Note: the PDK is modified. The flow below ran on IHP SG13G2 with a modified .lib file, in which the cells' delays, pin capacitances and power were randomly rescaled. The results are therefore not those of the original IHP SG13G2. The other PDK files (.lef, .gds, wire RC) are unchanged.

[src/rtl/mem_mode_pkg.sv]
// -----------------------------------------------------------------------------
// mem_mode_pkg
// Shared encodings for the memory mode controller:
//   mem_op_e    - command opcodes carried on cmd_op
//   mem_state_e - controller FSM states
// -----------------------------------------------------------------------------
package mem_mode_pkg;

   typedef enum logic [1:0] {
      OP_NOP  = 2'b00,
      OP_LOAD = 2'b01,
      OP_RUN  = 2'b10,
      OP_DUMP = 2'b11
   } mem_op_e;

   typedef enum logic [2:0] {
      ST_IDLE  = 3'd0,
      ST_LOAD  = 3'd1,
      ST_RUN   = 3'd2,
      ST_DUMP  = 3'd3,
      ST_DRAIN = 3'd4
   } mem_state_e;

endpackage

[src/rtl/mem_mode_ctrl_if.sv]
// -----------------------------------------------------------------------------
// mem_mode_ctrl_if
// Bundles every non-clock/reset signal of mem_mode_ctrl.
//   cmd_*      command handshake (op, base address, word count)
//   abort      terminate the active operation
//   host_*     load stream into RAM
//   dump_*     dump stream out of RAM
//   proc_*     processor handoff pulses and processor RAM port
//   ram_*      single-port RAM, 1-cycle read latency
//   busy/done/aborted  status
//   load_cksum only when MEM_MODE_CTRL_CKSUM_EN is defined
// Modports: slave = controller side, master = environment side.
// -----------------------------------------------------------------------------
interface mem_mode_ctrl_if #(
   parameter int DATA_W = 16,
   parameter int ADDR_W = 8
);
   logic              cmd_valid;
   logic              cmd_ready;
   logic [1:0]        cmd_op;
   logic [ADDR_W-1:0] cmd_base;
   logic [ADDR_W:0]   cmd_len;
   logic              abort;

   logic              host_valid;
   logic              host_ready;
   logic [DATA_W-1:0] host_data;

   logic              dump_valid;
   logic              dump_ready;
   logic [DATA_W-1:0] dump_data;

   logic              proc_start;
   logic              proc_done;
   logic [ADDR_W-1:0] proc_addr;
   logic [DATA_W-1:0] proc_wdata;
   logic              proc_we;
   logic [DATA_W-1:0] proc_rdata;

   logic [ADDR_W-1:0] ram_addr;
   logic [DATA_W-1:0] ram_wdata;
   logic              ram_we;
   logic [DATA_W-1:0] ram_rdata;

   logic              busy;
   logic              done;
   logic              aborted;
`ifdef MEM_MODE_CTRL_CKSUM_EN
   logic [DATA_W-1:0] load_cksum;
`endif

   modport slave (
      input  cmd_valid, cmd_op, cmd_base, cmd_len, abort,
      input  host_valid, host_data, dump_ready,
      input  proc_done, proc_addr, proc_wdata, proc_we, ram_rdata,
      output cmd_ready, host_ready, dump_valid, dump_data,
      output proc_start, proc_rdata, ram_addr, ram_wdata, ram_we,
`ifdef MEM_MODE_CTRL_CKSUM_EN
      output load_cksum,
`endif
      output busy, done, aborted
   );

   modport master (
      output cmd_valid, cmd_op, cmd_base, cmd_len, abort,
      output host_valid, host_data, dump_ready,
      output proc_done, proc_addr, proc_wdata, proc_we, ram_rdata,
      input  cmd_ready, host_ready, dump_valid, dump_data,
      input  proc_start, proc_rdata, ram_addr, ram_wdata, ram_we,
`ifdef MEM_MODE_CTRL_CKSUM_EN
      input  load_cksum,
`endif
      input  busy, done, aborted
   );

endinterface

[src/rtl/mem_skid_buf.sv]
// -----------------------------------------------------------------------------
// mem_skid_buf
// Two-entry buffer between the RAM read port and the dump stream.
//   clk, rst_n       clock, asynchronous active-low reset
//   flush            empty the buffer (wins over a push in the same cycle)
//   in_valid/in_data write one word (caller guarantees no overflow)
//   out_valid/out_ready/out_data  stream side; out_data is the head register
//                    so it cannot change while out_valid=1 and out_ready=0
//   count            current occupancy 0..2
// -----------------------------------------------------------------------------
module mem_skid_buf #(
   parameter int DATA_W = 16
) (
   input  logic              clk,
   input  logic              rst_n,
   input  logic              flush,
   input  logic              in_valid,
   input  logic [DATA_W-1:0] in_data,
   output logic              out_valid,
   input  logic              out_ready,
   output logic [DATA_W-1:0] out_data,
   output logic [1:0]        count
);

   logic [DATA_W-1:0] head_q, head_d;
   logic [DATA_W-1:0] tail_q, tail_d;
   logic [1:0]        cnt_q, cnt_d;
   logic              pop;

   assign out_valid = (cnt_q != 2'd0);
   assign out_data  = head_q;
   assign count     = cnt_q;
   assign pop       = out_valid && out_ready;

   always_comb begin
      head_d = head_q;
      tail_d = tail_q;
      cnt_d  = cnt_q;
      if (flush) begin
         head_d = '0;
         tail_d = '0;
         cnt_d  = 2'd0;
      end else begin
         case (cnt_q)
            2'd0: begin
               if (in_valid) begin
                  head_d = in_data;
                  cnt_d  = 2'd1;
               end
            end
            2'd1: begin
               if (in_valid && pop) begin
                  head_d = in_data;
               end else if (in_valid) begin
                  tail_d = in_data;
                  cnt_d  = 2'd2;
               end else if (pop) begin
                  cnt_d  = 2'd0;
               end
            end
            default: begin
               // Full: the tail moves up to the head on a pop.
               if (pop) begin
                  head_d = tail_q;
                  if (in_valid) begin
                     tail_d = in_data;
                  end else begin
                     cnt_d = 2'd1;
                  end
               end
            end
         endcase
      end
   end

   always_ff @(posedge clk or negedge rst_n) begin
      if (!rst_n) begin
         head_q <= '0;
         tail_q <= '0;
         cnt_q  <= 2'd0;
      end else begin
         head_q <= head_d;
         tail_q <= tail_d;
         cnt_q  <= cnt_d;
      end
   end

endmodule

[src/rtl/mem_mode_ctrl.sv]
// -----------------------------------------------------------------------------
// mem_mode_ctrl
// Arbitrates a single-port RAM between three modes:
//   LOAD - host stream writes cmd_len words from cmd_base (address wraps)
//   RUN  - RAM port handed to the processor until proc_done
//   DUMP - cmd_len words read from cmd_base onto the dump stream
// Ports:
//   clk    rising-edge clock
//   rst_n  asynchronous active-low reset
//   bus    mem_mode_ctrl_if.slave (command, host, dump, processor, RAM, status)
// Optional feature: define MEM_MODE_CTRL_CKSUM_EN to add bus.load_cksum, the
// mod-2^DATA_W sum of words written by the most recent LOAD.
// -----------------------------------------------------------------------------
module mem_mode_ctrl
   import mem_mode_pkg::*;
#(
   parameter int DATA_W = 16,
   parameter int ADDR_W = 8
) (
   input logic            clk,
   input logic            rst_n,
   mem_mode_ctrl_if.slave bus
);

   localparam int LEN_W = ADDR_W + 1;

   mem_state_e        state_q, state_d;
   logic [ADDR_W-1:0] base_q, base_d;
   logic [LEN_W-1:0]  len_q, len_d;
   logic [LEN_W-1:0]  idx_q, idx_d;
   logic [LEN_W-1:0]  idx_inc;
   logic              rd_pend_q, rd_pend_d;
   logic              done_q, done_d;
   logic              aborted_q, aborted_d;
   logic              start_q, start_d;
`ifdef MEM_MODE_CTRL_CKSUM_EN
   logic [DATA_W-1:0] cksum_q, cksum_d;
`endif

   logic [ADDR_W-1:0] ram_addr_c;
   logic [DATA_W-1:0] ram_wdata_c;
   logic              ram_we_c;
   logic              host_ready_c;
   logic              sb_flush;
   logic              sb_valid;
   logic [DATA_W-1:0] sb_data;
   logic [1:0]        sb_count;
   logic              pop;
   logic [2:0]        occ;
   logic              active_abort;

   assign idx_inc      = idx_q + 1'b1;
   assign pop          = sb_valid && bus.dump_ready;
   assign active_abort = bus.abort && (state_q != ST_IDLE);
   // Buffer occupancy one cycle from now, counting the read already in flight.
   // A new read is only safe if that leaves room for its data next cycle
   // even when the consumer stalls.
   assign occ = {1'b0, sb_count} + {2'b00, rd_pend_q} - {2'b00, pop};

   mem_skid_buf #(
      .DATA_W (DATA_W)
   ) u_skid (
      .clk       (clk),
      .rst_n     (rst_n),
      .flush     (sb_flush),
      .in_valid  (rd_pend_q),
      .in_data   (bus.ram_rdata),
      .out_valid (sb_valid),
      .out_ready (bus.dump_ready),
      .out_data  (sb_data),
      .count     (sb_count)
   );

   always_comb begin
      state_d      = state_q;
      base_d       = base_q;
      len_d        = len_q;
      idx_d        = idx_q;
      rd_pend_d    = 1'b0;
      done_d       = 1'b0;
      aborted_d    = 1'b0;
      start_d      = 1'b0;
      sb_flush     = 1'b0;
      ram_addr_c   = '0;
      ram_wdata_c  = '0;
      ram_we_c     = 1'b0;
      host_ready_c = 1'b0;
`ifdef MEM_MODE_CTRL_CKSUM_EN
      cksum_d      = cksum_q;
`endif

      case (state_q)
         ST_IDLE: begin
            if (bus.cmd_valid) begin
               base_d = bus.cmd_base;
               len_d  = bus.cmd_len;
               idx_d  = '0;
               case (mem_op_e'(bus.cmd_op))
                  OP_LOAD: begin
`ifdef MEM_MODE_CTRL_CKSUM_EN
                     cksum_d = '0;
`endif
                     // Zero-length transfers complete without leaving IDLE.
                     if (bus.cmd_len == '0) done_d  = 1'b1;
                     else                   state_d = ST_LOAD;
                  end
                  OP_DUMP: begin
                     if (bus.cmd_len == '0) done_d  = 1'b1;
                     else                   state_d = ST_DUMP;
                  end
                  OP_RUN: begin
                     state_d = ST_RUN;
                     start_d = 1'b1;
                  end
                  default: ;
               endcase
            end
         end

         ST_LOAD: begin
            host_ready_c = !bus.abort;
            ram_addr_c   = base_q + idx_q[ADDR_W-1:0];
            ram_wdata_c  = bus.host_data;
            if (bus.host_valid && !bus.abort) begin
               ram_we_c = 1'b1;
               idx_d    = idx_inc;
`ifdef MEM_MODE_CTRL_CKSUM_EN
               cksum_d  = cksum_q + bus.host_data;
`endif
               if (idx_inc == len_q) begin
                  state_d = ST_IDLE;
                  done_d  = 1'b1;
               end
            end
         end

         ST_RUN: begin
            ram_addr_c  = bus.proc_addr;
            ram_wdata_c = bus.proc_wdata;
            ram_we_c    = bus.proc_we;
            if (bus.proc_done) begin
               state_d = ST_IDLE;
               done_d  = 1'b1;
            end
         end

         ST_DUMP: begin
            if (occ <= 3'd1) begin
               ram_addr_c = base_q + idx_q[ADDR_W-1:0];
               idx_d      = idx_inc;
               rd_pend_d  = 1'b1;
               if (idx_inc == len_q) state_d = ST_DRAIN;
            end
         end

         ST_DRAIN: begin
            // All reads issued; finish on the handshake that empties the buffer.
            if (!rd_pend_q && (sb_count == 2'd1) && pop) begin
               state_d = ST_IDLE;
               done_d  = 1'b1;
            end
         end

         default: state_d = ST_IDLE;
      endcase

      // Abort overrides every completion path in the same cycle.
      if (active_abort) begin
         state_d   = ST_IDLE;
         done_d    = 1'b0;
         aborted_d = 1'b1;
         sb_flush  = 1'b1;
         rd_pend_d = 1'b0;
         ram_we_c  = 1'b0;
      end
   end

   always_ff @(posedge clk or negedge rst_n) begin
      if (!rst_n) begin
         state_q   <= ST_IDLE;
         base_q    <= '0;
         len_q     <= '0;
         idx_q     <= '0;
         rd_pend_q <= 1'b0;
         done_q    <= 1'b0;
         aborted_q <= 1'b0;
         start_q   <= 1'b0;
`ifdef MEM_MODE_CTRL_CKSUM_EN
         cksum_q   <= '0;
`endif
      end else begin
         state_q   <= state_d;
         base_q    <= base_d;
         len_q     <= len_d;
         idx_q     <= idx_d;
         rd_pend_q <= rd_pend_d;
         done_q    <= done_d;
         aborted_q <= aborted_d;
         start_q   <= start_d;
`ifdef MEM_MODE_CTRL_CKSUM_EN
         cksum_q   <= cksum_d;
`endif
      end
   end

   assign bus.cmd_ready  = (state_q == ST_IDLE);
   assign bus.busy       = (state_q != ST_IDLE);
   assign bus.host_ready = host_ready_c;
   assign bus.dump_valid = sb_valid;
   assign bus.dump_data  = sb_data;
   assign bus.proc_start = start_q;
   assign bus.proc_rdata = (state_q == ST_RUN) ? bus.ram_rdata : '0;
   assign bus.ram_addr   = ram_addr_c;
   assign bus.ram_wdata  = ram_wdata_c;
   assign bus.ram_we     = ram_we_c;
   assign bus.done       = done_q;
   assign bus.aborted    = aborted_q;
`ifdef MEM_MODE_CTRL_CKSUM_EN
   assign bus.load_cksum = cksum_q;
`endif

endmodule

[src/flat_wrapper.sv]
// flat-port wrapper written by rule: the top's interface ports become plain ports
module mem_mode_ctrl_flat import mem_mode_pkg::*;
#(
   parameter int DATA_W = 16,
   parameter int ADDR_W = 8
)
  (clk, rst_n, bus_cmd_valid, bus_cmd_op, bus_cmd_base, bus_cmd_len, bus_abort, bus_host_valid, bus_host_data, bus_dump_ready, bus_proc_done, bus_proc_addr, bus_proc_wdata, bus_proc_we, bus_ram_rdata, bus_cmd_ready, bus_host_ready, bus_dump_valid, bus_dump_data, bus_proc_start, bus_proc_rdata, bus_ram_addr, bus_ram_wdata, bus_ram_we, bus_busy, bus_done, bus_aborted);
  mem_mode_ctrl_if #(.DATA_W(DATA_W), .ADDR_W(ADDR_W)) bus_i ();
  input logic clk;
  input logic rst_n;
  input wire logic [$bits(bus_i.cmd_valid)-1:0] bus_cmd_valid;
  input wire logic [$bits(bus_i.cmd_op)-1:0] bus_cmd_op;
  input wire logic [$bits(bus_i.cmd_base)-1:0] bus_cmd_base;
  input wire logic [$bits(bus_i.cmd_len)-1:0] bus_cmd_len;
  input wire logic [$bits(bus_i.abort)-1:0] bus_abort;
  input wire logic [$bits(bus_i.host_valid)-1:0] bus_host_valid;
  input wire logic [$bits(bus_i.host_data)-1:0] bus_host_data;
  input wire logic [$bits(bus_i.dump_ready)-1:0] bus_dump_ready;
  input wire logic [$bits(bus_i.proc_done)-1:0] bus_proc_done;
  input wire logic [$bits(bus_i.proc_addr)-1:0] bus_proc_addr;
  input wire logic [$bits(bus_i.proc_wdata)-1:0] bus_proc_wdata;
  input wire logic [$bits(bus_i.proc_we)-1:0] bus_proc_we;
  input wire logic [$bits(bus_i.ram_rdata)-1:0] bus_ram_rdata;
  output wire logic [$bits(bus_i.cmd_ready)-1:0] bus_cmd_ready;
  output wire logic [$bits(bus_i.host_ready)-1:0] bus_host_ready;
  output wire logic [$bits(bus_i.dump_valid)-1:0] bus_dump_valid;
  output wire logic [$bits(bus_i.dump_data)-1:0] bus_dump_data;
  output wire logic [$bits(bus_i.proc_start)-1:0] bus_proc_start;
  output wire logic [$bits(bus_i.proc_rdata)-1:0] bus_proc_rdata;
  output wire logic [$bits(bus_i.ram_addr)-1:0] bus_ram_addr;
  output wire logic [$bits(bus_i.ram_wdata)-1:0] bus_ram_wdata;
  output wire logic [$bits(bus_i.ram_we)-1:0] bus_ram_we;
  output wire logic [$bits(bus_i.busy)-1:0] bus_busy;
  output wire logic [$bits(bus_i.done)-1:0] bus_done;
  output wire logic [$bits(bus_i.aborted)-1:0] bus_aborted;
  assign bus_i.cmd_valid = bus_cmd_valid;
  assign bus_i.cmd_op = bus_cmd_op;
  assign bus_i.cmd_base = bus_cmd_base;
  assign bus_i.cmd_len = bus_cmd_len;
  assign bus_i.abort = bus_abort;
  assign bus_i.host_valid = bus_host_valid;
  assign bus_i.host_data = bus_host_data;
  assign bus_i.dump_ready = bus_dump_ready;
  assign bus_i.proc_done = bus_proc_done;
  assign bus_i.proc_addr = bus_proc_addr;
  assign bus_i.proc_wdata = bus_proc_wdata;
  assign bus_i.proc_we = bus_proc_we;
  assign bus_i.ram_rdata = bus_ram_rdata;
  assign bus_cmd_ready = bus_i.cmd_ready;
  assign bus_host_ready = bus_i.host_ready;
  assign bus_dump_valid = bus_i.dump_valid;
  assign bus_dump_data = bus_i.dump_data;
  assign bus_proc_start = bus_i.proc_start;
  assign bus_proc_rdata = bus_i.proc_rdata;
  assign bus_ram_addr = bus_i.ram_addr;
  assign bus_ram_wdata = bus_i.ram_wdata;
  assign bus_ram_we = bus_i.ram_we;
  assign bus_busy = bus_i.busy;
  assign bus_done = bus_i.done;
  assign bus_aborted = bus_i.aborted;
  mem_mode_ctrl #(.DATA_W(DATA_W), .ADDR_W(ADDR_W)) u_core (.clk(clk), .rst_n(rst_n), .bus(bus_i));
endmodule
[config.mk]
export PLATFORM = ihp-sg13g2
export DESIGN_NAME = mem_mode_ctrl_flat
export DESIGN_NICKNAME = d
export VERILOG_FILES = /design/src/rtl/mem_mode_pkg.sv /design/src/rtl/mem_mode_ctrl_if.sv /design/src/rtl/mem_skid_buf.sv /design/src/rtl/mem_mode_ctrl.sv /design/src/flat_wrapper.sv
export SDC_FILE = /design/constraint.sdc
export NUM_CORES = 1
export LEC_CHECK = 0
export ABC_AREA = 1
export BUFFER_PORTS_ARGS = -buffer_cell sg13g2_buf_2
export CAP_MARGIN = 15
export CELL_PAD_IN_SITES_DETAIL_PLACEMENT = 1
export CELL_PAD_IN_SITES_GLOBAL_PLACEMENT = 2
export CORE_ASPECT_RATIO = 0.6
export CORE_MARGIN = 25
export CORE_UTILIZATION = 33
export DETAILED_ROUTE_END_ITERATION = 8
export LIB_FILES = /design/modified/sg13g2_stdcell_typ_1p20V_25C.lib
export MAX_ROUTING_LAYER = Metal4
export PLACE_DENSITY = 0.95
export SYNTH_ARGS = -nofsm -noshare
export SYNTH_HDL_FRONTEND = slang
export SYNTH_SLANG_ARGS = --single-unit
[constraint.sdc]
create_clock -name clk -period 5.9 [get_ports clk]
set_input_delay 0.295 -clock clk [delete_from_list [all_inputs] [get_ports clk]]
set_output_delay 0.295 -clock clk [all_outputs]
set_load 0.005 [all_outputs]
[ihp-sg13g2_excerpts/config.mk]
# Some lines of ihp-sg13g2/config.mk
# The design's config.mk overrides what is set with ?=.
export DONT_USE_CELLS += \
sg13g2_lgcp_1 \
sg13g2_sighold \
sg13g2_slgcp_1 \
sg13g2_dfrbp_2
export MIN_ROUTING_LAYER    ?= Metal2
export MAX_ROUTING_LAYER    ?= Metal5
[ihp-sg13g2_excerpts/tech.lef]
# Some lines of ihp-sg13g2/lef/sg13g2_tech.lef
LAYER Metal1
  TYPE ROUTING ;
  DIRECTION HORIZONTAL ;
  PITCH 0.42 ;
  WIDTH 0.16 ;
END Metal1
LAYER Metal2
  TYPE ROUTING ;
  DIRECTION VERTICAL ;
  PITCH 0.48 ;
  WIDTH 0.20 ;
END Metal2
LAYER Metal3
  TYPE ROUTING ;
  DIRECTION HORIZONTAL ;
  PITCH 0.42 ;
  WIDTH 0.20 ;
END Metal3
LAYER Metal4
  TYPE ROUTING ;
  DIRECTION VERTICAL ;
  PITCH 0.48 ;
  WIDTH 0.20 ;
END Metal4
LAYER Metal5
  TYPE ROUTING ;
  DIRECTION HORIZONTAL ;
  PITCH 0.42 ;
  WIDTH 0.20 ;
END Metal5
# Some lines of ihp-sg13g2/lef/sg13g2_stdcell.lef
SITE CoreSite
  CLASS CORE ;
  SIZE 0.48 BY 3.78 ;
END CoreSite
[ihp-sg13g2_excerpts/setRC.tcl]
# Some lines of ihp-sg13g2/setRC.tcl
# kohm/um and pF/um, for estimates until the routed wires are extracted.
set_layer_rc -layer Metal2 -resistance 2.53519E-03 -capacitance 1.69121E-04
set_layer_rc -layer Metal3 -resistance 1.54329E-03 -capacitance 1.82832E-04
set_layer_rc -layer Metal4 -resistance 6.31424E-04 -capacitance 1.66454E-04
set_layer_rc -layer Metal5 -resistance 6.84051E-04 -capacitance 8.57431E-05
set_wire_rc -signal -resistance 2.07259E-03 -capacitance 1.73072E-04
set_wire_rc -clock -resistance 2.48603E-03 -capacitance 1.44812E-04
[ihp-sg13g2_excerpts/modified/cells.lib]
/* Modified .lib (not the original IHP SG13G2 values) */
/* An excerpt, not the whole library; the values are the modified ones that the flow read. Cells:
   for some kinds of gate, the type with the most total area after synthesis of the first run. Some
   cells of the worst setup path after synthesis of the first run are included. Some of that path's
   arcs have their delay table, with only the index points near the path's slews and loads. The
   other tables are samples, cut to their first index points. Other cells, attributes and tables are
   omitted. */
/* /design/modified/sg13g2_stdcell_typ_1p20V_25C.lib (modified) */
library (sg13g2_stdcell_typ_1p20V_25C) {
  delay_model : table_lookup;
  capacitive_load_unit (1,pf);
  leakage_power_unit : "1pW";
  time_unit : "1ns";
  voltage_unit : "1V";
  input_threshold_pct_fall : 50;
  input_threshold_pct_rise : 50;
  nom_voltage : 1.2;
  output_threshold_pct_fall : 50;
  output_threshold_pct_rise : 50;
  slew_lower_threshold_pct_fall : 20;
  slew_lower_threshold_pct_rise : 20;
  slew_upper_threshold_pct_fall : 80;
  slew_upper_threshold_pct_rise : 80;
  power_lut_template (POWER_7x7ds1) {
    variable_1 : input_transition_time;
    variable_2 : total_output_net_capacitance;
  }
  lu_table_template (TIMING_DELAY_7x7ds1) {
    variable_1 : input_net_transition;
    variable_2 : total_output_net_capacitance;
  }
  power_lut_template (passive_POWER_7x1ds1) {
    variable_1 : input_transition_time;
  }
  cell (sg13g2_a21oi_1) {
    area : 9.072;
    cell_leakage_power : 180.874;
    pin (Y) {
      direction : "output";
      function : "!((A1*A2)+B1)";
      max_capacitance : 0.3;
    }
    pin (A1) {
      direction : "input";
      capacitance : 0.00295364;
    }
    pin (A2) {
      direction : "input";
      capacitance : 0.0029885;
    }
    pin (B1) {
      direction : "input";
      capacitance : 0.00282072;
    }
  }
  cell (sg13g2_a21oi_2) {
    area : 14.5152;
    pin (Y) {
      direction : "output";
      function : "!((A1*A2)+B1)";
      max_capacitance : 0.6;
      timing () {
        related_pin : "A1";
        timing_sense : negative_unate;
        timing_type : combinational;
        cell_rise (TIMING_DELAY_7x7ds1) {
          index_1 ("0.0186, 0.0966, 0.174");
          index_2 ("0.001, 0.0468");
          values ( \
            "0.0563497, 0.235646", \
            "0.0888332, 0.278379", \
            "0.105916, 0.314188" \
          );
        }
      }
    }
    pin (A1) {
      direction : "input";
      capacitance : 0.00569678;
    }
    pin (A2) {
      direction : "input";
      capacitance : 0.00595867;
    }
    pin (B1) {
      direction : "input";
      capacitance : 0.00552731;
    }
  }
  cell (sg13g2_and2_1) {
    area : 9.072;
    cell_leakage_power : 225.68;
    pin (X) {
      direction : "output";
      function : "(A*B)";
      max_capacitance : 0.3;
      timing () {
        related_pin : "A";
        timing_sense : positive_unate;
        timing_type : combinational;
        cell_rise (TIMING_DELAY_7x7ds1) {
          index_1 ("0.0186, 0.0966, 0.174");
          index_2 ("0.001, 0.0234, 0.039");
          values ( \
            "0.0848608, 0.172905, 0.228845", \
            "0.126064, 0.215354, 0.271196", \
            "0.153102, 0.24345, 0.299581" \
          );
        }
      }
    }
    pin (A) {
      direction : "input";
      capacitance : 0.00284767;
    }
    pin (B) {
      direction : "input";
      capacitance : 0.00284045;
    }
  }
  cell (sg13g2_buf_16) {
    area : 45.36;
    pin (X) {
      direction : "output";
      function : "A";
      max_capacitance : 4.8;
      timing () {
        related_pin : "A";
        timing_sense : positive_unate;
        timing_type : combinational;
        cell_rise (TIMING_DELAY_7x7ds1) {
          index_1 ("0.0186, 0.0966, 0.174");
          index_2 ("0.001, 0.3744");
          values ( \
            "0.0929095, 0.215704", \
            "0.155393, 0.280168", \
            "0.195923, 0.324045" \
          );
        }
      }
    }
    pin (A) {
      direction : "input";
      capacitance : 0.0167089;
    }
  }
  cell (sg13g2_buf_8) {
    area : 23.5872;
    cell_leakage_power : 990.547;
    pin (X) {
      direction : "output";
      function : "A";
      max_capacitance : 2.4;
    }
    pin (A) {
      direction : "input";
      capacitance : 0.00839446;
    }
  }
  cell (sg13g2_dfrbpq_1) {
    area : 48.9888;
    cell_leakage_power : 934.244;
    pin (Q) {
      direction : "output";
      function : "IQ";
      max_capacitance : 0.3;
      timing () {
        related_pin : "CLK";
        timing_sense : non_unate;
        timing_type : rising_edge;
        cell_rise (TIMING_DELAY_7x7ds1) {
          index_1 ("0.0186, 0.0966, 0.174");
          index_2 ("0.001, 0.0234");
          values ( \
            "0.178196, 0.252574", \
            "0.221027, 0.29606", \
            "0.250289, 0.325185" \
          );
        }
      }
    }
    pin (CLK) {
      direction : "input";
      capacitance : 0.00376676;
      internal_power () {
        rise_power (passive_POWER_7x1ds1) {
          index_1 ("0.0186, 0.0966, 0.174");
          values ( \
            "0.0143608, 0.0138587, 0.013893" \
          );
        }
      }
    }
    pin (D) {
      direction : "input";
      capacitance : 0.00193068;
    }
    pin (RESET_B) {
      direction : "input";
      capacitance : 0.00691786;
    }
    ff (IQ,IQN) {
      clear : "RESET_B'";
      clocked_on : "CLK";
      next_state : "D";
    }
  }
  cell (sg13g2_inv_1) {
    area : 5.4432;
    cell_leakage_power : 90.7246;
    pin (Y) {
      direction : "output";
      function : "!(A)";
      max_capacitance : 0.3;
    }
    pin (A) {
      direction : "input";
      capacitance : 0.0028101;
    }
  }
  cell (sg13g2_inv_2) {
    area : 7.2576;
    pin (Y) {
      direction : "output";
      function : "!(A)";
      max_capacitance : 0.6;
      timing () {
        related_pin : "A";
        timing_sense : negative_unate;
        timing_type : combinational;
        cell_rise (TIMING_DELAY_7x7ds1) {
          index_1 ("0.0966, 0.174, 0.3294");
          index_2 ("0.001, 0.0468, 0.078");
          values ( \
            "0.0380398, 0.143189, 0.194018", \
            "0.0466989, 0.180919, 0.237847", \
            "0.057036, 0.239658, 0.311378" \
          );
        }
      }
    }
    pin (A) {
      direction : "input";
      capacitance : 0.00556138;
    }
  }
  cell (sg13g2_mux2_1) {
    area : 18.144;
    cell_leakage_power : 320.241;
    pin (X) {
      direction : "output";
      function : "(!S*A0)+(S*A1)";
      max_capacitance : 0.3;
      timing () {
        related_pin : "A0";
        timing_sense : positive_unate;
        timing_type : combinational;
        cell_rise (TIMING_DELAY_7x7ds1) {
          index_1 ("0.0186, 0.0966");
          index_2 ("0.001, 0.0234, 0.039");
          values ( \
            "0.0769849, 0.1458, 0.189055", \
            "0.111591, 0.18073, 0.22408" \
          );
        }
      }
    }
    pin (A0) {
      direction : "input";
      capacitance : 0.00336447;
    }
    pin (A1) {
      direction : "input";
      capacitance : 0.00349038;
    }
    pin (S) {
      direction : "input";
      capacitance : 0.00611088;
    }
  }
  cell (sg13g2_nand2_1) {
    area : 7.2576;
    cell_leakage_power : 142.992;
    pin (Y) {
      direction : "output";
      function : "!(A*B)";
      max_capacitance : 0.3;
      internal_power () {
        related_pin : "B";
        rise_power (POWER_7x7ds1) {
          index_1 ("0.0186, 0.0966");
          index_2 ("0.001, 0.0234");
          values ( \
            "0.00295395, 0.00317737", \
            "0.00272294, 0.00297123" \
          );
        }
      }
    }
    pin (A) {
      direction : "input";
      capacitance : 0.00363627;
    }
    pin (B) {
      direction : "input";
      capacitance : 0.00375243;
    }
  }
  cell (sg13g2_nand4_1) {
    area : 10.8864;
    pin (Y) {
      direction : "output";
      function : "!(A*B*C*D)";
      max_capacitance : 0.3;
      timing () {
        related_pin : "A";
        timing_sense : negative_unate;
        timing_type : combinational;
        cell_fall (TIMING_DELAY_7x7ds1) {
          index_1 ("0.0186, 0.0966");
          index_2 ("0.001, 0.0234, 0.039");
          values ( \
            "0.0639993, 0.264555, 0.401761", \
            "0.0932779, 0.301841, 0.439561" \
          );
        }
      }
    }
    pin (A) {
      direction : "input";
      capacitance : 0.0036175;
    }
    pin (B) {
      direction : "input";
      capacitance : 0.00379303;
    }
    pin (C) {
      direction : "input";
      capacitance : 0.00381663;
    }
    pin (D) {
      direction : "input";
      capacitance : 0.00377917;
    }
  }
  cell (sg13g2_nor2_1) {
    area : 7.2576;
    cell_leakage_power : 128.531;
    pin (Y) {
      direction : "output";
      function : "!(A+B)";
      max_capacitance : 0.3;
    }
    pin (A) {
      direction : "input";
      capacitance : 0.00395288;
    }
    pin (B) {
      direction : "input";
      capacitance : 0.00379478;
    }
  }
  cell (sg13g2_nor2b_2) {
    area : 12.7008;
    pin (Y) {
      direction : "output";
      function : "!(A+!B_N)";
      max_capacitance : 0.6;
      timing () {
        related_pin : "B_N";
        timing_sense : positive_unate;
        timing_type : combinational;
        cell_rise (TIMING_DELAY_7x7ds1) {
          index_1 ("0.0186, 0.0966");
          index_2 ("0.001, 0.0468");
          values ( \
            "0.10998, 0.299575", \
            "0.163218, 0.352978" \
          );
        }
      }
    }
    pin (A) {
      direction : "input";
      capacitance : 0.00737315;
    }
    pin (B_N) {
      direction : "input";
      capacitance : 0.00348461;
    }
  }
  cell (sg13g2_o21ai_1) {
    area : 9.072;
    cell_leakage_power : 140.57;
    pin (Y) {
      direction : "output";
      function : "!((A1+A2)*B1)";
      max_capacitance : 0.3;
      timing () {
        related_pin : "A1";
        timing_sense : negative_unate;
        timing_type : combinational;
        cell_rise (TIMING_DELAY_7x7ds1) {
          index_1 ("0.0186, 0.0966, 0.174");
          index_2 ("0.001, 0.0234");
          values ( \
            "0.0755309, 0.252699", \
            "0.107744, 0.289316", \
            "0.128689, 0.320654" \
          );
        }
      }
      internal_power () {
        related_pin : "B1";
        rise_power (POWER_7x7ds1) {
          index_1 ("0.0186, 0.0966");
          index_2 ("0.001, 0.0234, 0.039");
          values ( \
            "0.00176066, 0.00229458, 0.00228666", \
            "0.00160122, 0.0020492, 0.00208971" \
          );
        }
      }
    }
    pin (A1) {
      direction : "input";
      capacitance : 0.0032704;
    }
    pin (A2) {
      direction : "input";
      capacitance : 0.00324038;
    }
    pin (B1) {
      direction : "input";
      capacitance : 0.00311334;
    }
  }
  cell (sg13g2_xor2_1) {
    area : 14.5152;
    cell_leakage_power : 164.487;
    pin (X) {
      direction : "output";
      function : "(A^B)";
      max_capacitance : 0.3;
      timing () {
        related_pin : "A";
        timing_sense : non_unate;
        timing_type : combinational;
        cell_rise (TIMING_DELAY_7x7ds1) {
          index_1 ("0.0186, 0.0966");
          index_2 ("0.001, 0.0234");
          values ( \
            "0.0904383, 0.293627", \
            "0.134503, 0.344601" \
          );
        }
      }
    }
    pin (A) {
      direction : "input";
      capacitance : 0.0052282;
    }
    pin (B) {
      direction : "input";
      capacitance : 0.00467341;
    }
  }
}
Results with the modified .lib:
-- Word-level counts from Yosys, hierarchy flattened
Cells that the tools add are included.
- bits of input ports: 83
- memory bits (writable): 0
- output and inout port bits: 64
- latch bits: 0
- register bits: 67
- memories kept: 0
- bits in read-only memories: 0
- equality and inequality tests: 28
- order comparisons: 1
- div/mod/pow operators: 0
- bitwise logic cells: 0
- muxes and demuxes: 58
- add/subtract/negate cells: 4
- $mul: 0
- reduce and logical (&&, ||, !) cells: 23
- shift operators: 0
- operator list (cell ; number):
    2-to-1 mux 16 bit ; 9
    one-hot mux 16 bit (2 select lines) ; 3
    2-to-1 mux 3 bit ; 10
    2-to-1 mux 9 bit ; 3
    one-hot mux 9 bit (3 select lines) ; 1
    one-hot mux 8 bit (3 select lines) ; 1
    2-to-1 mux 1 bit ; 18
    inequality test 3 x 1 -> 1 bit, second input constant ; 6
    one-hot mux 3 bit (5 select lines) ; 1
    2-to-1 mux 2 bit ; 7
    inequality test 3 x 2 -> 1 bit, second input constant ; 4
    AND reduction 10 bit ; 1
    adder 9 x 1 -> 9 bit, second input constant ; 1
    equality test 9 bit ; 1
    zero test 9 bit ; 1
    one-hot mux 3 bit (3 select lines) ; 1
    nonzero test 3 bit ; 3
    adder 8 bit ; 1
    2-to-1 mux 8 bit ; 1
    inequality test 4 x 3 -> 1 bit, second input constant ; 2
    equality test 3 x 2 -> 1 bit, second input constant ; 2
    logical AND 1 bit ; 6
    inequality test 2 x 1 -> 1 bit, second input constant ; 3
    AND reduction 3 bit ; 2
    other kinds (23) ; 26

-- Longest topological paths before layout
Gate-level depths: netlist of the first run.
- depth in word-level cells: 7
- gate-level depth with buffers: 18
- mapped depth without buffers: 17

-- Hierarchy
A second synthesis of the first run with hierarchy kept.
- cells, all modules: 557
- area total of the unflattened synthesis: 7609.0 um^2
- by module, submodules not included (module ; area an instance (um^2) ; instances ; cells an instance):
    mem_mode_ctrl ; 4338.2 ; 1 ; 347
    mem_skid_buf ; 3270.8 ; 1 ; 210

-- Worst setup path before layout of the first run
OpenSTA, ideal clock, no wires.
- path kind: register to register
- from: register u_core.idx_q[0]
- to: register u_core.state_q[2]
- data required time: 5.761 ns
- stages on the path, launching flop included: 16
- arrival time: 1.926 ns
- library setup time: 0.139 ns
- period minus slack after synthesis: 2.065 ns
- path slack: 3.835 ns
- cell sequence: dfrbpq_1 > buf_16 > nand3_1 > inv_2 > nand4_1 > inv_2 > nand3_1 > nand2_2 > nand2_2 > nand2_2 > nor2b_2 > nand3_1 > a21oi_2 > nand2_2 > nand2_1 > nand2_1
- longest elaborated chain between the ends: 4
- elaborated cells on any way between the ends: 5
- classes of those cells: 1 x add/sub; 3 x eq/ne; 1 x reduce/logical
- ends and longest elaborated chain (what ; line ; source):
    start, declared ; mem_mode_ctrl.sv:30 ; logic [LEN_W-1:0] idx_q, idx_d;
    start signal, assigned ; mem_mode_ctrl.sv:195 ; idx_q <= idx_d;
    adder 9 x 1 -> 9 bit * ; mem_mode_ctrl.sv:52 ; assign idx_inc = idx_q + 1'b1;
    equality test 9 bit * ; mem_mode_ctrl.sv:130, mem_mode_ctrl.sv:152 ;
    inequality test 3 x 1 -> 1 bit (no line) ; -- ;
    AND reduction 10 bit (no line) * ; -- ;
    end signal, assigned ; mem_mode_ctrl.sv:192 ; state_q <= state_d;
    end, declared ; mem_mode_ctrl.sv:27 ; mem_state_e state_q, state_d;
Mark *: on every way between the ends. The rest lies on a longest branch, timed or not.
A chain may end at the register's enable or synchronous reset.

-- Final worst setup path of the first run
- from: register u_core.idx_q[0]
- to: output bus_ram_addr[6]
- longest elaborated chain between the ends: 3
- ends and longest elaborated chain (what ; line ; source):
    adder 8 bit * ; mem_mode_ctrl.sv:122, mem_mode_ctrl.sv:149 ;
    2-to-1 mux 8 bit ; mem_mode_ctrl.sv:148 ; if (occ <= 3'd1) begin
    one-hot mux 8 bit (3 select lines) * ; mem_mode_ctrl.sv:92 ; case (state_q)
    end, declared ; flat_wrapper.sv:30 ; output wire logic [$bits(bus_i.ram_addr)-1:0] bus_ram_addr;
Marked as above.

-- Use of the excerpt's cells after synthesis of the first run
- cells by type (cell type ; number ; area of all instances (um^2)):
    dfrbpq_1 ; 67 ; 3282.2
    nand2_1 ; 131 ; 950.7
    o21ai_1 ; 100 ; 907.2
    inv_1 ; 119 ; 647.7
    mux2_1 ; 12 ; 217.7
    nor2_1 ; 30 ; 217.7
    buf_8 ; 5 ; 117.9
    nand4_1 ; 6 ; 65.3
    xor2_1 ; 4 ; 58.1
    buf_16 ; 1 ; 45.4
    a21oi_1 ; 4 ; 36.3
    and2_1 ; 3 ; 27.2
    inv_2 ; 3 ; 21.8
    a21oi_2 ; 1 ; 14.5
    nor2b_2 ; 1 ; 12.7
    other types (14) ; 99 ; 930.7
    total ; 586 ; 7553.3

-- Slew, load and delay along the worst setup path after synthesis of the first run
OpenSTA, ideal clock, no wires.
- path kind: register to register
- launch clock arrival: 0.0000 ns
- arcs (cell type ; timing arc ; edges ; slew at the input (ns) ; load (pF) ; cell delay (ns)):
    dfrbpq_1 ; CLK -> Q ; rise -> rise ; 0.0000 ; 0.0170 ; 0.2210
    buf_16 ; A -> X ; rise -> rise ; 0.0895 ; 0.0308 ; 0.1597
    nand3_1 ; B -> Y ; rise -> fall ; 0.0414 ; 0.0234 ; 0.2226
    inv_2 ; A -> Y ; fall -> rise ; 0.2371 ; 0.0074 ; 0.0722
    nand4_1 ; A -> Y ; rise -> fall ; 0.0631 ; 0.0163 ; 0.2209
    inv_2 ; A -> Y ; fall -> rise ; 0.2379 ; 0.0073 ; 0.0723
    nand3_1 ; A -> Y ; rise -> fall ; 0.0632 ; 0.0141 ; 0.1590
    nand2_2 ; A -> Y ; fall -> rise ; 0.1587 ; 0.0105 ; 0.0774
    nand2_2 ; A -> Y ; rise -> fall ; 0.0630 ; 0.0069 ; 0.0607
    nand2_2 ; A -> Y ; fall -> rise ; 0.0459 ; 0.0074 ; 0.0420
    nor2b_2 ; B_N -> Y ; rise -> rise ; 0.0496 ; 0.0073 ; 0.1574
    nand3_1 ; A -> Y ; rise -> fall ; 0.0920 ; 0.0058 ; 0.1110
    a21oi_2 ; A1 -> Y ; fall -> rise ; 0.0926 ; 0.0182 ; 0.1581
    nand2_2 ; A -> Y ; rise -> fall ; 0.1387 ; 0.0108 ; 0.0937
    nand2_1 ; A -> Y ; fall -> rise ; 0.0713 ; 0.0037 ; 0.0519
    nand2_1 ; A -> Y ; rise -> fall ; 0.0428 ; 0.0019 ; 0.0464
- arrival time: 1.9261 ns
- data required time: 5.7608 ns
- path slack: 3.8347 ns

Results with the modified .lib:
==> flow_summary.ini, run 1 <==
[status]
outcome = complete, but fails checks
violations = max-fanout violations

[placement]
place_area_um2 = 8830
dp_slack_ns = 3.05
io_buffers = 146
place.gp.congestion = 0.768
dp_hpwl_um = 18200
dp_cells = 745

[critical_path]
cp_max_fo = 8
crit_required_ns = 5.61
cpLargestDelayFamily = compound AO/OA/AOI/OAI gates
crit_buf_inv = 1
critPathArrivalTime_ns = 2.78
cpMostUsedCell = o21ai_1
slowest_stage = dfrbpq_1
critical_path_class = reg2out
worstSetupEndpointType = output port
worstPathCellList = nand2_1, o21ai_1, o21ai_1, nor2_1, o21ai_1, o21ai_1, nand2_1, o21ai_1, nand2_1, and2_1, o21ai_1, o21ai_1, buf_2
cp-start-kind = flip-flop
crit_path_max_incr_delay_ns = 0.33

[synthesis]
syn_inst = 586
synth.net_count = 669
synth_top_area_cell = dfrbpq_1
avgSynthCellArea_um2 = 12.9
yosysMostFrequentCell = nand2_1
synth.top_cell.area_share_pct = 43.5
synth.distinct_cells = 29
ys_seq_area_share_pct = 43.5
synth_seq_cells = 67
yosysWarnings = 1
synth_commonest_cells = 131 x nand2_1, 119 x inv_1, 100 x o21ai_1, 67 x dfrbpq_1, 43 x nand3_1
synth_area_um2 = 7550
synthTopCellsByArea = dfrbpq_1 43%, nand2_1 13%, o21ai_1 12%
synth-main-ff-cell = dfrbpq_1

[global_routing]
grt_usage_pct = 9.65
grt_first_pass_wirelength_um = 33200
gr-total-overflow = 0
grt_start_max_net_pins = 17
grt_pass1_vias = 4783
antenna_found_initial = 0

[clocking]
cts_setup_buffers = 0
cts_buffer_depth = 2
root_buffer = buf_8
cts_tree = done
cts-htree-levels = 4
cts.sinks = 67
cts.clk_slew.worst_paths_ns = 0.05
clock_latency_ns = 0.52
cts_hold_buf = 8
ctsResizeCount = 0
numCtsBuffers = 17

[floorplan]
tap_cells = 0
fp.dieH_um = 167
die_x_um = 245
die_area_um2 = 41000
pin_count = 147
start_util_pct = 34.3
fp-row-count = 30
core_um2 = 22000

[route]
drtIter0Drc = 184
viasPerCell = 5.48
drcViolationCount = 0
firstDrtPassIters = 4
wl_per_cell_um = 27.6
ant_nets = 0
num_vias = 4312
drt-total-wl_um = 21700

[layout]
area_growth_pct = 31.9
fin_util_pct = 45.2
diodes = 0
nets = 859
design_area_um2 = 9960
drive_gt1_share_pct = 24.0
finalNonFillerCells = 787

[sta]
finalHoldViolCount = 0
finClkSkew_ns = 0.00444
slew_headroom_pct = 79.9
setup_viol_count_final = 0
layout_setup_ws_ns = 2.82
hold_slack_ns = 0.0275
fanout_violations = 1
fin_setup_tns_ns = 0
worstMarginPinSlew_ns = 0.504
fin_crit_ns = 3.08
clock.fmax_mhz = 325
fin_crit_sh_pct = 52.2
drv_slew = 0
rsz0062_at_grt = false

[power_and_ir_drop]
p_seq_share_pct = 41.6
leakage_nw = 823
p_sw_mw = 0.699
pwr-share-comb_pct = 27.9
power_density_nw_per_um2 = 293
clockPowerShare_pct = 30.5
power_mw = 2.91
p_sw_share_pct = 24.0
internal-power_mw = 2.22
vdd_drop_max_mv = 3.49

[min_path]
hp-class = in2reg

[flow_run]
drv_cap = 0
placed cells by master, fill, tap and decap left out:
cell,n
nor2_2,1
mux2_1,12
nand2_1,131
buf_4,13
dlygate4sd3_1,12
a21oi_1,4
inv_1,119
o21ai_1,100
buf_8,1
xnor2_1,2
nor2b_1,2
nand3b_1,3
nor2_1,30
and2_1,3
nand4_1,6
nor3_1,4
dfrbpq_1,67
buf_16,16
a21o_1,1
nor2b_2,1
nand3_1,43
a22oi_1,1
buf_1,39
buf_2,146
nand2_2,7
xor2_1,4
a21oi_2,1
nor4_1,3
inv_2,3
nand2b_1,12
final cells by class:
cell class | instances | area, µm²
timing repair buffer | 197 | 1800
multi-input combinational | 371 | 3270
clock buffer | 30 | 938
inverter | 122 | 670
sequential | 67 | 3280
fill | 1654 | 12100
worst paths after layout:
path | startpoint | to | slack (ns) | cells past startpoint
max | u_core.idx_q[0]$_DFFE_PN0P_ | bus_ram_addr[6] | 2.82 | 13
max reg2reg | u_core.state_q[0]$_DFFE_PN0P_ | u_core.u_skid.tail_q[2]$_DFFE_PN0P_ | 2.92 | 13
min | bus_ram_rdata[15] | u_core.u_skid.tail_q[15]$_DFFE_PN0P_ | 0.03 | 3
min in group asynchronous | rst_n | u_core.base_q[0]$_DFFE_PN0P_ | 0.07 | 1
max in group asynchronous | rst_n | u_core.idx_q[7]$_DFFE_PN0P_ | 4.10 | 4
min reg2reg | u_core.u_skid.out_data[3]$_DFFE_PN0P_ | u_core.u_skid.out_data[3]$_DFFE_PN0P_ | 0.36 | 2
flip-flops by register name, summed over array words and instances, names as in the netlist:
name and count:
u_core.u_skid.out_data 16, u_core.u_skid.tail_q 16, u_core.idx_q 9, u_core.len_q 9, u_core.base_q 8, u_core.state_q 3
u_core.u_skid.count 2, u_core.bus.aborted 1, u_core.bus.done 1, u_core.bus.proc_start 1, u_core.rd_pend_q 1
metal layers:
metal	global-route usage (%)	share of wire (%)	wire length, µm
Metal2	16.5	51	11200
Metal3	11.8	47	10200
Metal4	0.0735	1.9	410
Metal5	-	0	0
kinds of logic after synthesis:
| kind of cell | after synthesis | share of synthesized area (%) |
|---|---|---|
| AND/OR/NAND/NOR | 246 | 26.3 |
| multiplexers | 12 | 2.88 |
| flip-flops | 67 | 43.5 |
| AO/OA/AOI/OAI | 107 | 13.0 |
| buffers and inverters | 148 | 13.2 |
| XOR/XNOR | 6 | 1.15 |
power groups by stage:
stage	clock network, mW	registers, mW	logic [mW]
floorplan	0	1.20	0.513
global placement	0	1.22	0.781
detailed placement	0	1.23	0.812
CTS	0.899	1.22	0.823
global route	0.922	1.23	0.905
finish	0.889	1.21	0.814
worst min-delay path, stage by stage:
cell	delay, ns
buf_2	0.10
nand3_1	0.06
o21ai_1	0.05
Power figures use the tool's default switching activity.
==> inputs of run 2 (changes only) <==
--- a/config.mk
+++ b/config.mk
@@ -12,11 +12,11 @@
 export CELL_PAD_IN_SITES_GLOBAL_PLACEMENT = 2
 export CORE_ASPECT_RATIO = 0.6
 export CORE_MARGIN = 25
-export CORE_UTILIZATION = 33
+export CORE_UTILIZATION = 28
 export DETAILED_ROUTE_END_ITERATION = 8
 export LIB_FILES = /design/modified/sg13g2_stdcell_typ_1p20V_25C.lib
 export MAX_ROUTING_LAYER = Metal4
-export PLACE_DENSITY = 0.95
+export PLACE_DENSITY = 0.88
 export SYNTH_ARGS = -nofsm -noshare
 export SYNTH_HDL_FRONTEND = slang
 export SYNTH_SLANG_ARGS = --single-unit
==> constraint.sdc (replaced) <==
create_clock -name clk -period 2.8 [get_ports clk]
set_input_delay 0.14 -clock clk [delete_from_list [all_inputs] [get_ports clk]]
set_output_delay 0.14 -clock clk [all_outputs]
set_load 0.005 [all_outputs]
Results with the modified .lib:
==> run 2 against run 1 <==
Net effect: global-route usage down 0.89 points; critical path type unchanged; combinational power up 110%; largest cell class is now multi-input combinational cells; final area up 4.7%; worst hold slack better by 0.062 ns; sequential share of layout area down 1.4 points; sequential power up 110%; total power up 110%; the flow still finishes with violations (max-fanout violations).
==> flow_summary.ini, run 2 (synthesis results as in run 1) <==
[route]
wl_metal4_um = 115
ant_nets = 0
firstDrtPassIters = 4
drtIter0Drc = 148
wl_per_cell_um = 26.9
num_vias = 4310
drt-total-wl_um = 21900
dr_wl_metal3_um = 10100
wl_metal2_um = 11700
drcViolationCount = 0
viasPerCell = 5.29

[global_routing]
grt_pass1_vias = 4826
gr-total-overflow = 0
grt_start_max_net_pins = 17
antenna_found_initial = 0
grt_first_pass_wirelength_um = 33500
grt_usage_pct = 8.76

[critical_path]
cpLargestDelayFamily = simple AND/OR/NAND/NOR gates
r2r_start = u_core.idx_q[0]$_DFFE_PN0P_
crit_path_max_incr_delay_ns = 0.29
slowest_stage = dfrbpq_2
r2r_cells = 14
critical_path_class = reg2out
worstSetupEndpointType = output port
cp_max_fo = 8
critPathArrivalTime_ns = 2.37
crit_required_ns = 2.66
worstPathCellList = nand2_2, o21ai_1, o21ai_1, nor2_1, o21ai_1, o21ai_1, nand2_2, o21ai_1, nand2_2, nand2_1, nand2_1, nand2_1, nand2_1, nand2_1, buf_2
ff2ff_setup_slack_ns = 0.44
crit_buf_inv = 1
r2r-end = u_core.state_q[0]$_DFFE_PN0P_
cp-start-kind = flip-flop
cp_num_cells = 15

[layout]
mostFrequentLayoutCell = buf_2
diodes = 0
nets = 886
final_cell_mix = 149 x buf_2, 128 x nand2_1, 119 x inv_1
design_area_um2 = 10400
drive_gt1_share_pct = 24.4
fillers = 1964
area_growth_pct = 38.1

[sta]
worstMarginPinSlew_ns = 0.507
fin_crit_ns = 2.51
slew_headroom_pct = 79.8
setup_viol_count_final = 0
rsz0062_at_grt = false
finClkSkew_ns = 0.00767
fin_crit_sh_pct = 89.7
fanout_violations = 1
clock.fmax_mhz = 398
finalHoldViolCount = 0
fin_setup_tns_ns = 0
drv_slew = 0

[floorplan]
core_um2 = 26300
pin_count = 147
fp.dieH_um = 177
die_area_um2 = 46400
fp-row-count = 33
die_x_um = 262
tap_cells = 0
start_util_pct = 28.7

[min_path]
hp-class = in2reg
whs_path_depth = 5
worstHoldStart = bus_cmd_valid
holdPathEnd = u_core.bus.done$_DFF_PN0_

[placement]
io_buffers = 146
place_area_um2 = 8830
place.gp.congestion = 0.716
dp_hpwl_um = 17300

[clocking]
cts_buffer_depth = 2
clock_latency_ns = 0.52
cts.sinks = 67
cts_tree = done
root_buffer = buf_8
numCtsBuffers = 17
cts-htree-levels = 4
cts.clk_slew.worst_paths_ns = 0.06

[flow_run]
drv_cap = 0

[power_and_ir_drop]
vdd_drop_max_mv = 9.48
power_density_nw_per_um2 = 593
leakage_nw = 1080

[status]
violations = max-fanout violations
outcome = complete, but fails checks
-- run 2: routing by layer --
metal | share of wire, % | vias up | global-route usage [%]
Metal5 | 0 | - | -
Metal4 | 0.53 | 0 | 0
Metal3 | 46 | 20 | 10.6
Metal2 | 53 | 1956 | 15.2
Metal1 | - | 2334 | -
-- run 2: stage by stage --
stage,util (%),cells,worst slack (ns),hold WS [ns],total power [mW]
after floorplan,-,586,0.735,0.216,3.60
after global placement,33.5,744,0.415,0.337,4.27
after detailed placement,33.5,744,0.366,0.341,4.30
after CTS,39.5,813,0.00447,0.0593,6.23
after global routing,39.6,814,0.0171,0.108,6.50
final,39.6,814,0.289,0.0897,6.19
-- run 2: cell type report --
type / count / area [µm²] / share of cell area (%)
Multi-Input combinational cell: 371 / 3290 / 31.5
Sequential cell: 67 / 3290 / 31.5
Timing Repair Buffer: 224 / 2250 / 21.6
Clock buffer: 30 / 938 / 8.99
Inverter: 122 / 670 / 6.42
-- run 2: worst register-to-register path: cells and delay by family, from the launching register on --
family,cells,stage delay (ns)
buffers and inverters,2,0.18
AO/OA/AOI/OAI,1,0.19
flip-flops,1,0.29
AND/OR/NAND/NOR,11,1.59
-- run 2: timing repair --
item	in CTS	in global routing
setup buffers	0	1
hold buffers	39	0
endpoints found under the hold margin	50	0
resized for setup	0	8
endpoints found under the setup margin	0	7
-- run 2: how the worst max path moves through the flow --
stage	to	startpoint
final	bus_ram_addr[7]	u_core.idx_q[0]$_DFFE_PN0P_
after global routing	bus_ram_addr[7]	u_core.idx_q[0]$_DFFE_PN0P_
after CTS	bus_ram_addr[7]	u_core.idx_q[0]$_DFFE_PN0P_
after detailed placement	u_core.u_skid.tail_q[10]$_DFFE_PN0P_	u_core.state_q[0]$_DFFE_PN0P_
after global placement	u_core.u_skid.tail_q[10]$_DFFE_PN0P_	u_core.state_q[0]$_DFFE_PN0P_
after floorplan	u_core.state_q[2]$_DFFE_PN0P_	u_core.idx_q[0]$_DFFE_PN0P_
-- run 2: power by group --
| part | internal [mW] | switching (mW) | total, mW |
|---|---|---|---|
| clock | 1.48 | 0.411 | 1.89 |
| sequential | 2.38 | 0.182 | 2.56 |
| combinational | 0.851 | 0.890 | 1.74 |
| total | 4.71 | 1.48 | 6.19 |
==> inputs of run 3 (changes only) <==
--- a/config.mk
+++ b/config.mk
@@ -17,6 +17,8 @@
 export LIB_FILES = /design/modified/sg13g2_stdcell_typ_1p20V_25C.lib
 export MAX_ROUTING_LAYER = Metal4
 export PLACE_DENSITY = 0.88
+export RECOVER_POWER = 100
 export SYNTH_ARGS = -nofsm -noshare
 export SYNTH_HDL_FRONTEND = slang
 export SYNTH_SLANG_ARGS = --single-unit
+export TNS_END_PERCENT = 1
Results with the modified .lib:
==> run 3 against run 2 <==
Net effect: the flow still finishes with violations (max-fanout violations); sequential share of layout area rose by 0.34 points; clock skew barely moved; sequential power hardly changed; non-clock buffer count unchanged; clock power about the same; count of clock-buffer cells in the layout unchanged; final cell count is the same; setup slack lost 0.0015 ns; die area stayed put; first-iteration DRC count is 7.4% higher; critical path depth is the same; largest cell class is now flip-flops and latches.
==> flow_summary.ini, run 3 (synthesis results as in run 1) <==
[status]
outcome = complete, but fails checks
violations = max-fanout violations

[sta]
fin_crit_ns = 2.51
worstMarginPinSlew_ns = 0.501
setup_viol_count_final = 0
finClkSkew_ns = 0.00771
drv_slew = 0
rsz0062_at_grt = false
fanout_violations = 1
fin_crit_sh_pct = 89.7
slew_headroom_pct = 80.0
clock.fmax_mhz = 398
hold_slack_ns = 0.0954
fin_setup_tns_ns = 0
finalHoldViolCount = 0

[critical_path]
crit_path_max_incr_delay_ns = 0.29
crit_required_ns = 2.66
cpLargestDelayFamily = simple AND/OR/NAND/NOR gates
critical_path_class = reg2out
cp-start-kind = flip-flop
slowest_stage = dfrbpq_2
crit_buf_inv = 1
worstSetupEndpointType = output port
worstPathCellList = nand2_2, o21ai_1, o21ai_1, nor2_1, o21ai_1, o21ai_1, nand2_2, o21ai_1, nand2_2, nand2_1, nand2_1, nand2_1, nand2_1, nand2_1, buf_2
critPathArrivalTime_ns = 2.37
cp_max_fo = 8

[route]
drt-total-wl_um = 21800
wl_metal2_um = 11600
ant_nets = 0
drcViolationCount = 0
num_vias = 4308
drtIter0Drc = 159
wl_metal4_um = 170
firstDrtPassIters = 4
wl_per_cell_um = 26.8
dr_wl_metal3_um = 10100
viasPerCell = 5.29

[placement]
dp_cells = 744
place.gp.congestion = 0.716
place_area_um2 = 8830
dp_hpwl_um = 17300
io_buffers = 146

[global_routing]
grt_usage_pct = 8.76
grt_first_pass_wirelength_um = 33500
grt_pass1_vias = 4826
antenna_found_initial = 0
gr-total-overflow = 0
grt_start_max_net_pins = 17

[layout]
fin_util_pct = 39.2
drive_gt1_share_pct = 17.2
diodes = 0
mostFrequentLayoutCell = nand2_1
fillers = 1982
design_area_um2 = 10300
nets = 886
area_growth_pct = 36.6
layout.area.seq_um2 = 3290
final_cell_mix = 128 x nand2_1, 120 x inv_1, 100 x o21ai_1
finalNonFillerCells = 814
multiInputGateArea_um2 = 3280

[clocking]
root_buffer = buf_8
numCtsBuffers = 17
cts_buffer_depth = 2
cts.clk_slew.worst_paths_ns = 0.06
cts.sinks = 67
cts_tree = done
clock_latency_ns = 0.52
cts-htree-levels = 4

[floorplan]
fp.dieH_um = 177
start_util_pct = 28.7
pin_count = 147
tap_cells = 0
die_area_um2 = 46400
die_x_um = 262
fp-row-count = 33
core_um2 = 26300

[power_and_ir_drop]
power_density_nw_per_um2 = 591
leakage_nw = 1080
vdd_drop_max_mv = 14.2

[flow_run]
drv_cap = 0

[min_path]
hp-class = in2reg
[run 3: worst paths after layout]
kind	from	to	slack, ns	cells past startpoint
worst max-delay path	u_core.idx_q[0]$_DFFE_PN0P_	bus_ram_addr[7]	0.29	15
worst min-delay path	bus_cmd_valid	u_core.bus.done$_DFF_PN0_	0.1	5
worst max register to register	u_core.idx_q[0]$_DFFE_PN0P_	u_core.state_q[0]$_DFFE_PN0P_	0.35	13
worst min register to register	u_core.u_skid.out_data[0]$_DFFE_PN0P_	u_core.u_skid.out_data[0]$_DFFE_PN0P_	0.35	2
max in group asynchronous	rst_n	u_core.base_q[2]$_DFFE_PN0P_	1.03	4
min in group asynchronous	rst_n	u_core.u_skid.out_data[6]$_DFFE_PN0P_	0.66	2
[run 3: worst min-delay path, stage by stage]
cell	delay, ns
buf_2	0.12
nand2_1	0.06
nand3_1	0.08
inv_1	0.06
a21oi_1	0.10
[run 3: final cells by class]
class	instances	area share, %
flip-flops and latches	67	31.8
inverters	122	6.47
multi-input cells	371	31.8
clock buffers	30	9.09
repair buffers	224	20.8
[run 3: through the flow]
step           power [mW]  setup WS [ns]
2_1_floorplan        3.60          0.735
3_3_place_gp         4.27          0.415
3_5_place_dp         4.30          0.366
4_1_cts              6.23        0.00447
5_1_grt              6.41         0.0171
6_report             6.10          0.288
[run 3: what timing repair did]
action,in CTS,in global routing
setup buffers,0,1
endpoints found under the setup margin,0,7
resized for setup,0,8
endpoints found under the hold margin,50,0
hold buffers,39,0
[run 3: routing by layer]
layer,GRT usage [%],share of wire (%),vias to the layer above
Metal5,-,0,-
Metal3,10.6,46,28
Metal4,0,0.78,0
Metal1,-,-,2332
Metal2,15.2,53,1948
[run 3: where the power goes]
group	internal (mW)	switching, mW
combinational	0.768	0.886
sequential	2.38	0.180
clock	1.48	0.410
